<file path="src/rtl/memory_burst_control.sv">
// Burst read/write sequencer for a synchronous single-port RAM.
// Commands use a request/ready handshake; write beats use valid/accept; reads return a valid-strobed stream.
module memory_burst_control #(
    parameter int unsigned DATA_WIDTH   = 16,
    parameter int unsigned ADDR_WIDTH   = 10,
    parameter int unsigned LEN_WIDTH    = 4,
    parameter int unsigned READ_LATENCY = 1
) (
    input  logic                  clock,
    input  logic                  reset_n,
    input  logic                  request,
    input  logic                  write,
    input  logic [ADDR_WIDTH-1:0] address,
    input  logic [LEN_WIDTH-1:0]  length,
    input  logic [DATA_WIDTH-1:0] write_data,
    input  logic                  write_valid,
    output logic                  write_accept,
    output logic [DATA_WIDTH-1:0] read_data,
    output logic                  read_valid,
    output logic                  ready,
    output logic                  done,
    output logic                  mem_enable,
    output logic                  mem_write_enable,
    output logic [ADDR_WIDTH-1:0] mem_address,
    output logic [DATA_WIDTH-1:0] mem_data_in,
    input  logic [DATA_WIDTH-1:0] mem_data_out
);

    typedef enum logic [2:0] {
        S_IDLE,
        S_WRITE,
        S_READ_ISSUE,
        S_READ_DRAIN,
        S_DONE
    } state_t;

    state_t                  r_state;
    state_t                  w_next;
    logic [ADDR_WIDTH-1:0]   r_cur_addr;
    logic [LEN_WIDTH-1:0]    r_beats_left;
    logic [READ_LATENCY-1:0] r_vpipe;
    logic [DATA_WIDTH-1:0]   r_read_data;
    logic                    r_read_valid;
    logic                    w_beat;
    logic                    w_we;
    logic                    w_accept;
    logic                    w_rd_issue;
    logic                    w_start;

    always_ff @(posedge clock) begin
        if (!reset_n) begin
            r_state <= S_IDLE;
        end else begin
            r_state <= w_next;
        end
    end

    // Next-state and per-cycle RAM access decode.
    always_comb begin
        w_next     = r_state;
        w_beat     = 1'b0;
        w_we       = 1'b0;
        w_accept   = 1'b0;
        w_rd_issue = 1'b0;
        w_start    = 1'b0;
        case (r_state)
            S_IDLE: begin
                if (request) begin
                    w_start = 1'b1;
                    w_next  = write ? S_WRITE : S_READ_ISSUE;
                end
            end
            S_WRITE: begin
                w_accept = write_valid;
                if (write_valid) begin
                    w_beat = 1'b1;
                    w_we   = 1'b1;
                    if (r_beats_left == '0) begin
                        w_next = S_DONE;
                    end
                end
            end
            S_READ_ISSUE: begin
                w_beat     = 1'b1;
                w_rd_issue = 1'b1;
                if (r_beats_left == '0) begin
                    w_next = S_READ_DRAIN;
                end
            end
            S_READ_DRAIN: begin
                // Last beat is on read_valid now and nothing remains in flight.
                if ((r_vpipe == '0) && r_read_valid) begin
                    w_next = S_DONE;
                end
            end
            S_DONE: begin
                w_next = S_IDLE;
            end
            default: begin
                w_next = S_IDLE;
            end
        endcase
    end

    // Command fields are latched once and only advanced by performed beats.
    always_ff @(posedge clock) begin
        if (!reset_n) begin
            r_cur_addr   <= '0;
            r_beats_left <= '0;
        end else if (w_start) begin
            r_cur_addr   <= address;
            r_beats_left <= length;
        end else if (w_beat) begin
            r_cur_addr   <= r_cur_addr + ADDR_WIDTH'(1);
            r_beats_left <= r_beats_left - LEN_WIDTH'(1);
        end
    end

    // Valid pipe matches RAM latency; its tail marks mem_data_out as a returning beat.
    always_ff @(posedge clock) begin
        if (!reset_n) begin
            r_vpipe      <= '0;
            r_read_valid <= 1'b0;
            r_read_data  <= '0;
        end else begin
            r_vpipe[0] <= w_rd_issue;
            for (int unsigned i = 1; i < READ_LATENCY; i++) begin
                r_vpipe[i] <= r_vpipe[i-1];
            end
            r_read_valid <= r_vpipe[READ_LATENCY-1];
            if (r_vpipe[READ_LATENCY-1]) begin
                r_read_data <= mem_data_out;
            end
        end
    end

    assign ready            = (r_state == S_IDLE);
    assign done             = (r_state == S_DONE);
    assign write_accept     = w_accept;
    assign mem_enable       = w_beat;
    assign mem_write_enable = w_we;
    assign mem_address      = r_cur_addr;
    assign mem_data_in      = write_data;
    assign read_data        = r_read_data;
    assign read_valid       = r_read_valid;

endmodule

</file>
<file path="config.mk">
export PLATFORM = ihp-sg13g2
export DESIGN_NAME = memory_burst_control
export DESIGN_NICKNAME = d
export VERILOG_FILES = /design/src/rtl/memory_burst_control.sv
export SDC_FILE = /design/constraint.sdc
export NUM_CORES = 1
export LEC_CHECK = 0
export BUFFER_PORTS_ARGS = -buffer_cell sg13g2_buf_4
export CAP_MARGIN = 15
export CORE_MARGIN = 30
export CORE_UTILIZATION = 51
export DETAILED_ROUTE_END_ITERATION = 16
export PLACE_DENSITY = 0.92
export SLEW_MARGIN = 20
export SYNTH_ARGS = -nofsm -noshare
export SYNTH_HDL_FRONTEND = slang
export SYNTH_SLANG_ARGS = --single-unit
</file>
<file path="constraint.sdc">
create_clock -name clock -period 1.6 [get_ports clock]
set_input_delay 0.08 -clock clock [delete_from_list [all_inputs] [get_ports clock]]
set_output_delay 0.08 -clock clock [all_outputs]
set_load 0.005 [all_outputs]
</file>
# ---- Word-level counts from Yosys, hierarchy flattened
# Index checks and enable logic that the tools add are counted.
dict set report classes {
  eq_ne 9
  mux 18
  addsub 2
  reduce_logical 5
  n_bitwise 1
}
# op n
set op_table {}
lappend op_table {{two-way mux 10 bit} 2}
lappend op_table {{two-way mux 3 bit} 5}
lappend op_table {{one-hot mux 3 bit (4 select lines)} 1}
lappend op_table {{adder 10 x 1 -> 10 bit, second input constant} 1}
lappend op_table {{!= test 2 bit, second input constant} 5}
lappend op_table {{two-way mux 4 bit} 2}
lappend op_table {{equality test 3 x 2 -> 1 bit, second input constant} 2}
lappend op_table {{two-way mux 1 bit} 6}
lappend op_table {{AND reduction 5 bit} 1}
lappend op_table {{logical NOT 4 bit} 1}
lappend op_table {{subtractor 4 x 1 -> 4 bit, second input constant} 1}
lappend op_table {{equality test 3 x 1 -> 1 bit, second input constant} 1}
lappend op_table {{equality test 3 bit, second input constant} 1}
lappend op_table {{logical NOT 3 bit} 1}
lappend op_table {{two-way mux 2 bit} 1}
lappend op_table {{one-hot mux 1 bit (2 select lines)} 1}
lappend op_table {{nonzero test 2 bit} 1}
lappend op_table {{logical AND 1 bit} 1}
lappend op_table {{NOT 1 bit} 1}
dict set report word_totals {
  out_inout_bits 48
  reg_bits 35
  word_cells 41
}

# ---- Logic depth before layout (Yosys ltp)
# Gate-level depths: netlist (run 1).
dict set report logic_depth {
  ltp_word 4
  mapped_depth 6
}

# ---- Worst setup path before layout (run 1)
# OpenSTA, ideal clock, no wires.
dict set report synth_timing {
  path_type {register to register}
  from {reg r_cur_addr[0], in the netlist mem_address[0]}
  to {reg r_cur_addr[7], in the netlist mem_address[7]}
  slack_ns 0.589
  t_arrival_ns 0.888
  path_stages_with_launch 7
  path_cell_list {dfrbpq_1 > and4_1 > and2_1 > buf_2 > nand4_1 > xor2_1 > a21oi_1}
}
dict set report synth_via {
  elab_chain_len 3
}
# item line_no
set synth_rtl {}
lappend synth_rtl {{start: declaration} 39} ;# logic [ADDR_WIDTH-1:0] r_cur_addr;
lappend synth_rtl {{start signal: assignment} 111} ;# r_cur_addr <= address;
lappend synth_rtl {{start signal: assignment} 114} ;# r_cur_addr <= r_cur_addr + ADDR_WIDTH'(1);
lappend synth_rtl {{adder 10 x 1 -> 10 bit} 114}
lappend synth_rtl {{two-way mux 10 bit} 113} ;# end else if (w_beat) begin
lappend synth_rtl {{two-way mux 10 bit} 110} ;# end else if (w_start) begin
# No other way between the ends. The select of a mux whose other input is x is not followed.
# A chain may end at the register's enable or synchronous reset.

# ---- Worst setup path in the final report (run 1)
dict set report layout_timing {
  from {reg r_state[0]}
  to {out mem_enable}
}
dict set report layout_via {
  elab_chain_len 2
  elab_cells_between_ends 3
  classes_between {2 x eq/ne; 1 x mux}
}
# item line_no
set layout_rtl {}
lappend layout_rtl {{start: declaration} 37} ;# state_t r_state;
lappend layout_rtl {{start signal: assignment} 54} ;# r_state <= w_next;
lappend layout_rtl {{equality test 3 x 2 -> 1 bit or equality test 3 x 1 -> 1 bit (tied branches)} 66} ;# case (r_state)
lappend layout_rtl {{one-hot mux 1 bit (2 select lines) (*)} 66}
lappend layout_rtl {{end: declaration} 22} ;# output logic mem_enable,
# Every way passes the cells marked *; elsewhere a longest branch is shown, timed or not.

==> flow_metrics.tcl, run 1 <==
set metrics [dict create \
    status "finished clean" \
    cts_hold_buffers 0 \
    gp_congestion 0.4961 \
    drv_fanout 0 \
    core_um2 6325 \
    dpl_cell_area_um2 4394 \
    rsz0062_at_grt "no" \
    hpwl_mm 6.490 \
    synth.distinct_cells 29 \
    grt_max_degree 9 \
    cap_viol_max_count 0 \
    cpMostUsedCell "buf_1" \
    fin_ws_ps 340.9 \
    die_w_um 140.2 \
    power-per-cell-area_nw_per_um2 619.2 \
    cts_buffers 9 \
    crit_arrival_ps 1180 \
    grt_overflow 0 \
    wirelength_mm 7.700 \
    wl_per_cell_um 25.08 \
    slowest_stage "dfrbpq_1" \
    ys_seq_elements 35 \
    routed-wl-metal4_um 210 \
    clock_sinks 35 \
    highest_layer "Metal4" \
    finalCriticalPeriod_ps 1259 \
    clock_path_buffers 2 \
    drive_above_1_share_pct 25.73 \
    syn_to_final_growth_pct 38.62 \
    cts_setup_buffers 0 \
    clkLatencyLatePin_ps 220 \
    fin_area_um2 4552 \
    fin_nets 355 \
    synth.avg_cell_area_um2 16.18 \
    relSlewSlack_pct 89.52 \
    root_buffer "buf_4" \
    synth-simple-area-share_pct 20.06 \
    start_kind "register" \
    cts-htree-levels 3 \
    ctsResizeCount 0 \
    hold_viol_final 0 \
    synth.area.mux_share_pct 0 \
    setup_viol 0 \
    cts_tree "built" \
    dieArea_um2 19670 \
    wl_metal2_mm 4.729 \
    end_kind "output pin" \
    synth-compound-area-share_pct 15.30 \
    taps 0 \
    place_ws_ps 442.2 \
    maxSlewViolCount 0 \
    cp_max_fo 8 \
    wl_metal3_mm 2.760 \
    ant_nets 0 \
    worstHoldPathType "in2reg" \
    drtIter0Drc 97 \
    ys_warn_count 1 \
    n_antenna_cell 0 \
    rows 21 \
    critical_path.top_delay_family "buffers and inverters" \
    seqCellArea_um2 1715 \
    synth_xor_area_share_pct 4.862 \
    synth_comb_area_leader "simple AND/OR/NAND/NOR gates" \
    clk_pin_slew_ps 40 \
    antenna_found_initial 0 \
    synth-seq-area-share_pct 52.21 \
    synthCells 203 \
    fmax_ghz 0.7942 \
    crit_chain "buf_1 > nand2b_1 > a21oi_2 > buf_1 > buf_1 > buf_4" \
    port_buffers 66 \
    grt_pass1_wl_mm 11.61 \
    grt.total_usage_pct 5.474 \
    crit_type "reg2out" \
    route.detailed.drc 0 \
    vias_per_cell 5.476 \
    start_util_pct 51.92 \
    fillCellCount 300 \
    total_power_w 0.002819 \
    clock_skew_ps 3.150 \
    drt_first_pass_iters 4 \
    io_pins 99 \
    cpPeakStageDelay_ps 200 \
    multi_input_area_um2 1321 \
    leakagePower_nw 141.9 \
    syn_area_um2 3284 \
    vias 1681 \
    critPathRequiredTime_ps 1520 \
    worst_pin_slew_ps 262.7 \
    fin_setup_tns_ps 0 \
    fp.dieH_um 140.2 \
    min_period_over_period_pct 78.69 \
    first_global_vias 1747 \
    ir_drop_mv 8.460 \
    critPathBufInv 4 \
]
-- logic make-up after synthesis --
logic type,count (synthesis)
buffers and inverters,31
xor gates and xnor gates,11
other,1
and+or+nand+nor,73
AOI/OAI and AO/OA,52
DFF,35
-- worst min-delay path, stage by stage --
cell and delay [ps]:
buf_4 70, o21ai_1 40, a21oi_1 30
-- flip-flops by register name, indices dropped and copies added (netlist names) --
| register | count |
|---|---|
| read_data | 16 |
| r_state | 3 |
| read_valid | 1 |
| r_beats_left | 4 |
| r_vpipe | 1 |
| mem_address | 10 |
-- area by class of cell --
class	instances	area share, %
clock buffer	9	2.870
clock inverter	5	0.5978
inverter	3	0.3587
multi-input combinational	136	29.02
sequential	35	37.66
tie	35	5.580
timing repair buffer	84	23.91
-- report_power, final --
group / internal [W] / total (W) / switching, W
Sequential: 0.00144 / 0.00155 / 0.000112
Combinational: 0.000442 / 0.000844 / 0.000403
Clock: 0.000215 / 0.000421 / 0.000206
Total: 0.00210 / 0.00282 / 0.000720
-- path summary, 6_finish.rpt --
kind	from	end	slack, ps	depth (start not counted)
min	reset_n	mem_address[8]	30	3
max reg2reg	r_state[0]	mem_address[9]	410	7
max	r_state[0]	mem_enable	340	6
min reg2reg	read_data[12]	read_data[12]	310	2
-- synth_stat cells --
cell type / n / area share (%)
nand2_2: 1 / 0.33
and4_1: 2 / 0.88
nand2b_1: 20 / 5.5
nor2_1: 4 / 0.88
o21ai_1: 15 / 4.1
nand2_1: 23 / 5.1
a21oi_2: 1 / 0.44
nand3_1: 5 / 1.4
dfrbpq_1: 35 / 52
nor3_2: 1 / 0.50
inv_1: 3 / 0.50
or3_2: 1 / 0.44
or2_1: 1 / 0.28
buf_1: 24 / 5.3
xor2_1: 8 / 3.5
nor2b_1: 2 / 0.55
buf_2: 3 / 0.83
nand4_1: 3 / 0.99
tiehi: 1 / 0.22
a21o_1: 1 / 0.39
xnor2_1: 3 / 1.3
a221oi_1: 4 / 1.8
and2_1: 2 / 0.55
a21oi_1: 31 / 8.6
nor3_1: 3 / 0.83
nor4_1: 2 / 0.66
buf_8: 1 / 0.72
and3_1: 2 / 0.77
nand3b_1: 1 / 0.39
-- routing by layer --
metal	GRT usage, %	up-vias
Metal5	0	-
Metal1	-	871
Metal3	7.202	28
Metal4	0	0
Metal2	15.72	782
-- cells in the final DEF, fill, tap and decap left out, types with 2 or more instances in the layout --
master,instances
xnor2_1,3
nor2b_1,2
buf_4,75
nor3_1,3
nor4_1,2
dfrbpq_1,35
tiehi,35
buf_1,18
xor2_1,8
and2_1,2
nor2_1,4
and4_1,2
a221oi_1,4
o21ai_1,15
nand2b_1,20
nand2_1,23
and3_1,2
a21oi_1,31
nand3_1,5
inv_1,8
nand4_1,3
-- through the flow --
stage | hold WS [ps] | util, % | std cells
final | 29.15 | 71.97 | 307
after global routing | 23.48 | 71.97 | 307
after CTS | 23.51 | 71.97 | 307
after detailed placement | 160.0 | 69.48 | 293
after global placement | 160.0 | 69.48 | 293
after floorplan | 185.8 | - | 237
(Power assumes the default switching activity.)
==> run 2, diff against run 1 <==
CORE_UTILIZATION = 47   (was 51)
PLACE_DENSITY = 0.86   (was 0.92)
clock period = 1.3 ns   (was 1.6 ns; I/O delays follow)
==> run 2 against run 1 <==
Global-route usage fell by 0.40 points. Clock skew increased by 0.91 ps. Critical path depth unchanged. Register-to-register slack got worse by 250 ps. Die area is 4.8% higher. Clock power up 21%. Via count shrank 3.9%. Sequential share of layout area about the same. Wire length fell by 1.3%. Critical path type is now reg2reg. Critical endpoint is now r_beats_left[1].
==> flow_metrics.tcl, run 2 (same netlist as run 1, synthesis figures left out) <==
set metrics [dict create \
    status "finished clean" \
    antenna_found_initial 0 \
    final_common_cell "buf_4" \
    syn_to_final_growth_pct 38.67 \
    drv_fanout 0 \
    cts_buffers 9 \
    clk_pin_slew_ps 40 \
    cap_viol_max_count 0 \
    cts-htree-levels 3 \
    vias 1615 \
    ant_nets 0 \
    clkLatencyLatePin_ps 210 \
    hold_viol_final 0 \
    dpl_cell_area_um2 4396 \
    io_pins 99 \
    fp.dieH_um 143.6 \
    drt_first_pass_iters 4 \
    root_buffer "buf_4" \
    fmax_ghz 0.8754 \
    first_global_vias 1639 \
    start_util_pct 47.56 \
    fin_nets 355 \
    clock_path_buffers 2 \
    clock_skew_ps 4.060 \
    wirelength_mm 7.603 \
    hpwl_mm 6.475 \
    total_power_w 0.003481 \
    port_buffers 66 \
    switching_power_w 0.0008898 \
    relSlewSlack_pct 90.21 \
    worstHoldPathType "in2reg" \
    die_w_um 143.6 \
    wl_metal3_mm 2.617 \
    drtIter0Drc 95 \
    leakagePower_nw 176.4 \
    fin_ws_ps 157.7 \
    pwr-share-clk_pct 14.7 \
    rsz0062_at_grt "no" \
    grt_pass1_wl_mm 11.15 \
    worst_pin_slew_ps 245.5 \
    rows 22 \
    end_kind "register" \
    sw_frac_of_total_pct 25.56 \
    setup_viol 0 \
    start_kind "register" \
    clock_sinks 35 \
    wl_per_cell_um 24.77 \
    route.detailed.drc 0 \
    crit_type "reg2reg" \
    internal_power_w 0.002591 \
    p_comb_share_pct 30.1 \
    min_period_over_period_pct 87.87 \
    crit_arrival_ps 1230 \
    place_ws_ps 186.0 \
    drive_above_1_share_pct 26.06 \
    dieArea_um2 20620 \
    cts_tree "built" \
    critPathRequiredTime_ps 1390 \
    fin_setup_tns_ps 0 \
    ctsResizeCount 0 \
    final_cell_mix "buf_4, dfrbpq_1, tiehi" \
    n_antenna_cell 0 \
    ir_drop_mv 5.076 \
    routed-wl-metal4_um 218 \
    grt_max_degree 9 \
    cts_hold_buffers 0 \
    final_core_util_pct 65.95 \
    taps 0 \
    cts_setup_buffers 0 \
    pwr-share-seq_pct 55.2 \
    core_um2 6906 \
    fin_area_um2 4554 \
    grt.total_usage_pct 5.076 \
    maxSlewViolCount 0 \
    cp_max_fo 7 \
    vias_per_cell 5.261 \
    gp_congestion 0.4910 \
    power-per-cell-area_nw_per_um2 764.3 \
    largest_reg_flops 16 \
    finalCriticalPeriod_ps 1142 \
    grt_overflow 0 \
    wl_metal2_mm 4.767 \
]
==> run 2: changes by cell type in the layout (fill, tap and decap cells not counted) <==
cell	change
buf_1	-1
buf_2	+1
==> run 2: final timing paths <==
check / start / endpoint / slack, ps / cells after the start
worst max-delay path: r_state[1] / r_beats_left[1] / 160 / 6
worst min-delay path: reset_n / mem_address[6] / 20 / 3
worst max register to register: r_state[1] / r_beats_left[1] / 160 / 6
worst min register to register: r_vpipe / read_valid / 310 / 1
==> run 2: worst max-delay path, cell delays in order (launching register included) <==
cell	delay, ps
dfrbpq_1	210
nand3b_1	140
a21oi_2	170
buf_1	160
nor2b_1	160
xnor2_1	120
a21oi_1	70
==> run 2: through the flow <==
step / hold slack (ps) / std cells
2_1_floorplan: 170.8 / 237
4_1_cts: 15.82 / 307
5_1_grt: 10.53 / 307
3_3_place_gp: 130.0 / 293
6_report: 21.79 / 307
3_5_place_dp: 130.0 / 293
==> run 2: per-layer routing <==
layer | global-route usage, % | share of wire, % | vias to the layer above
Metal5 | 0 | 0 | -
Metal4 | 0.09103 | 2.9 | 0
Metal3 | 6.288 | 34 | 50
Metal2 | 15.00 | 63 | 688
Metal1 | - | - | 877
==> run 2: final cells by class <==
cell class | instances | area [um2]
Sequential cell | 35 | 1715
Fill cell | 355 | 2351
Clock inverter | 5 | 27.22
Timing Repair Buffer | 84 | 1090
Tie cell | 35 | 254.0
Clock buffer | 9 | 130.6
Inverter | 3 | 16.33
Multi-Input combinational cell | 136 | 1321
==> run 2: power by group through the flow <==
stage | clock network (W) | registers (W) | logic (W)
floorplan | 0 | 0.00191 | 0.000609
global route | 0.000562 | 0.00194 | 0.00116
detailed placement | 0 | 0.00193 | 0.00106
CTS | 0.000525 | 0.00192 | 0.00107
finish | 0.000511 | 0.00192 | 0.00105
global placement | 0 | 0.00192 | 0.00103
==> run 3, diff against run 2 <==
CORE_UTILIZATION = 45   (was 47)
PLACE_DENSITY = 0.83   (was 0.86)
==> run 3 against run 2 <==
Setup slack lost 12 ps. Register-to-register slack is essentially flat. Die area grew 2.6%. Combinational power is essentially flat. Clock skew grew 1.1 ps. Maximum frequency shrank 1.0%. Worst hold slack lost 14 ps. Largest cell class unchanged. Largest power group unchanged.
==> flow_metrics.tcl, run 3 (same netlist as run 1, synthesis figures left out) <==
set metrics [dict create \
    status "finished clean" \
    leakagePower_nw 185.2 \
    clkLatencyLatePin_ps 230 \
    grt_overflow 0 \
    cts_tree "built" \
    wirelength_mm 7.548 \
    drv_fanout 0 \
    power-per-cell-area_nw_per_um2 764.1 \
    drive_above_1_share_pct 26.47 \
    drt_first_pass_iters 4 \
    crit_arrival_ps 1260 \
    wl_per_cell_um 24.67 \
    start_util_pct 46.48 \
    min_period_over_period_pct 88.77 \
    ant_nets 0 \
    fmax_ghz 0.8665 \
    internal_power_w 0.002597 \
    ctsResizeCount 0 \
    syn_to_final_growth_pct 38.67 \
    largest_reg_flops 16 \
    end_kind "register" \
    clock_sinks 35 \
    sw_frac_of_total_pct 25.37 \
    core_um2 7065 \
    gp_congestion 0.4957 \
    ir_drop_mv 6.317 \
    first_global_vias 1637 \
    grt.total_usage_pct 4.853 \
    hold_viol_final 0 \
    pwr-share-clk_pct 15.1 \
    rows 22 \
    fin_setup_tns_ps 0 \
    vias_per_cell 5.196 \
    root_buffer "buf_4" \
    setup_viol 0 \
    switching_power_w 0.0008830 \
    cts_buffers 9 \
    final_common_cell "buf_4" \
    cts_setup_buffers 0 \
    worstHoldPathType "in2reg" \
    crit_type "reg2reg" \
    cp_max_fo 5 \
    total_power_w 0.003480 \
    grt_max_degree 9 \
    clock_skew_ps 5.147 \
    route.detailed.drc 0 \
    pwr-share-seq_pct 55.1 \
    clock_path_buffers 2 \
    taps 0 \
    port_buffers 66 \
    cts-htree-levels 3 \
    clk_pin_slew_ps 40 \
    grt_pass1_wl_mm 11.21 \
    relSlewSlack_pct 89.53 \
    cts_hold_buffers 0 \
    dieArea_um2 21150 \
    die_w_um 145.4 \
    io_pins 99 \
    maxSlewViolCount 0 \
    critPathRequiredTime_ps 1410 \
    n_antenna_cell 0 \
    cap_viol_max_count 0 \
    fp.dieH_um 145.4 \
    antenna_found_initial 0 \
    fillCellCount 365 \
    fin_nets 354 \
    hpwl_mm 6.382 \
    drtIter0Drc 91 \
    rsz0062_at_grt "no" \
    vias 1590 \
    p_comb_share_pct 29.8 \
    finalCriticalPeriod_ps 1154 \
    worst_pin_slew_ps 262.4 \
    start_kind "register" \
    final_cell_mix "buf_4, dfrbpq_1, tiehi" \
]
## run 3: changes by cell type in the layout (fill, tap and decap cells not counted), sizes merged
cell,before,now
buf,93,92
## run 3: metrics by stage
stage	util (%)	hold slack, ps	instance area [um2]	setup WS [ps]	cells
after floorplan	-	170.8	3531	289.0	237
after global placement	62.22	130.0	4396	224.6	292
after detailed placement	62.22	130.0	4396	173.0	292
after CTS	64.46	2.390	4554	157.3	306
after global routing	64.46	1.099	4554	82.47	306
final	64.46	7.638	4554	146.0	306
## run 3: worst max-delay path, cell delays in order (launching register included)
cell,delay [ps]
dfrbpq_1,230
buf_1,140
inv_1,100
a221oi_1,250
nor2_1,110
nand3_1,60
and4_1,150
## run 3: final cells by class
class	count	area [um2]	area share [%]
inverters	3	16.33	0.3586
clock buffers	9	130.6	2.869
repair buffers	83	1090	23.94
clock inverters	5	27.22	0.5976
flip-flops and latches	35	1715	37.65
multi-input cells	136	1321	29.00
tie cells	35	254.0	5.578
## run 3: power by group through the flow
stage	Combinational, W	Sequential (W)	Clock [W]
after global routing	0.00114	0.00193	0.000573
final	0.00104	0.00192	0.000525
after detailed placement	0.00104	0.00194	0
after global placement	0.00103	0.00192	0
after floorplan	0.000609	0.00191	0
after CTS	0.00105	0.00192	0.000535
## run 3: routing by layer
metal / part of all wire [%] / wire [um] / vias to the layer above / global-route usage [%]
Metal5: 0 / 0 / - / 0
Metal4: 0.94 / 71 / 0 / 0.06318
Metal3: 35 / 2658 / 26 / 6.109
Metal2: 64 / 4818 / 695 / 14.20
Metal1: - / - / 869 / -
## run 3: path summary, 6_finish.rpt
kind / from / to / slack (ps) / cells past startpoint
max: r_state[1] / r_state[0] / 150 / 6
min: reset_n / r_beats_left[3] / 8 / 3
min reg2reg: read_data[15] / read_data[15] / 310 / 2
max reg2reg: r_state[1] / r_state[0] / 150 / 6
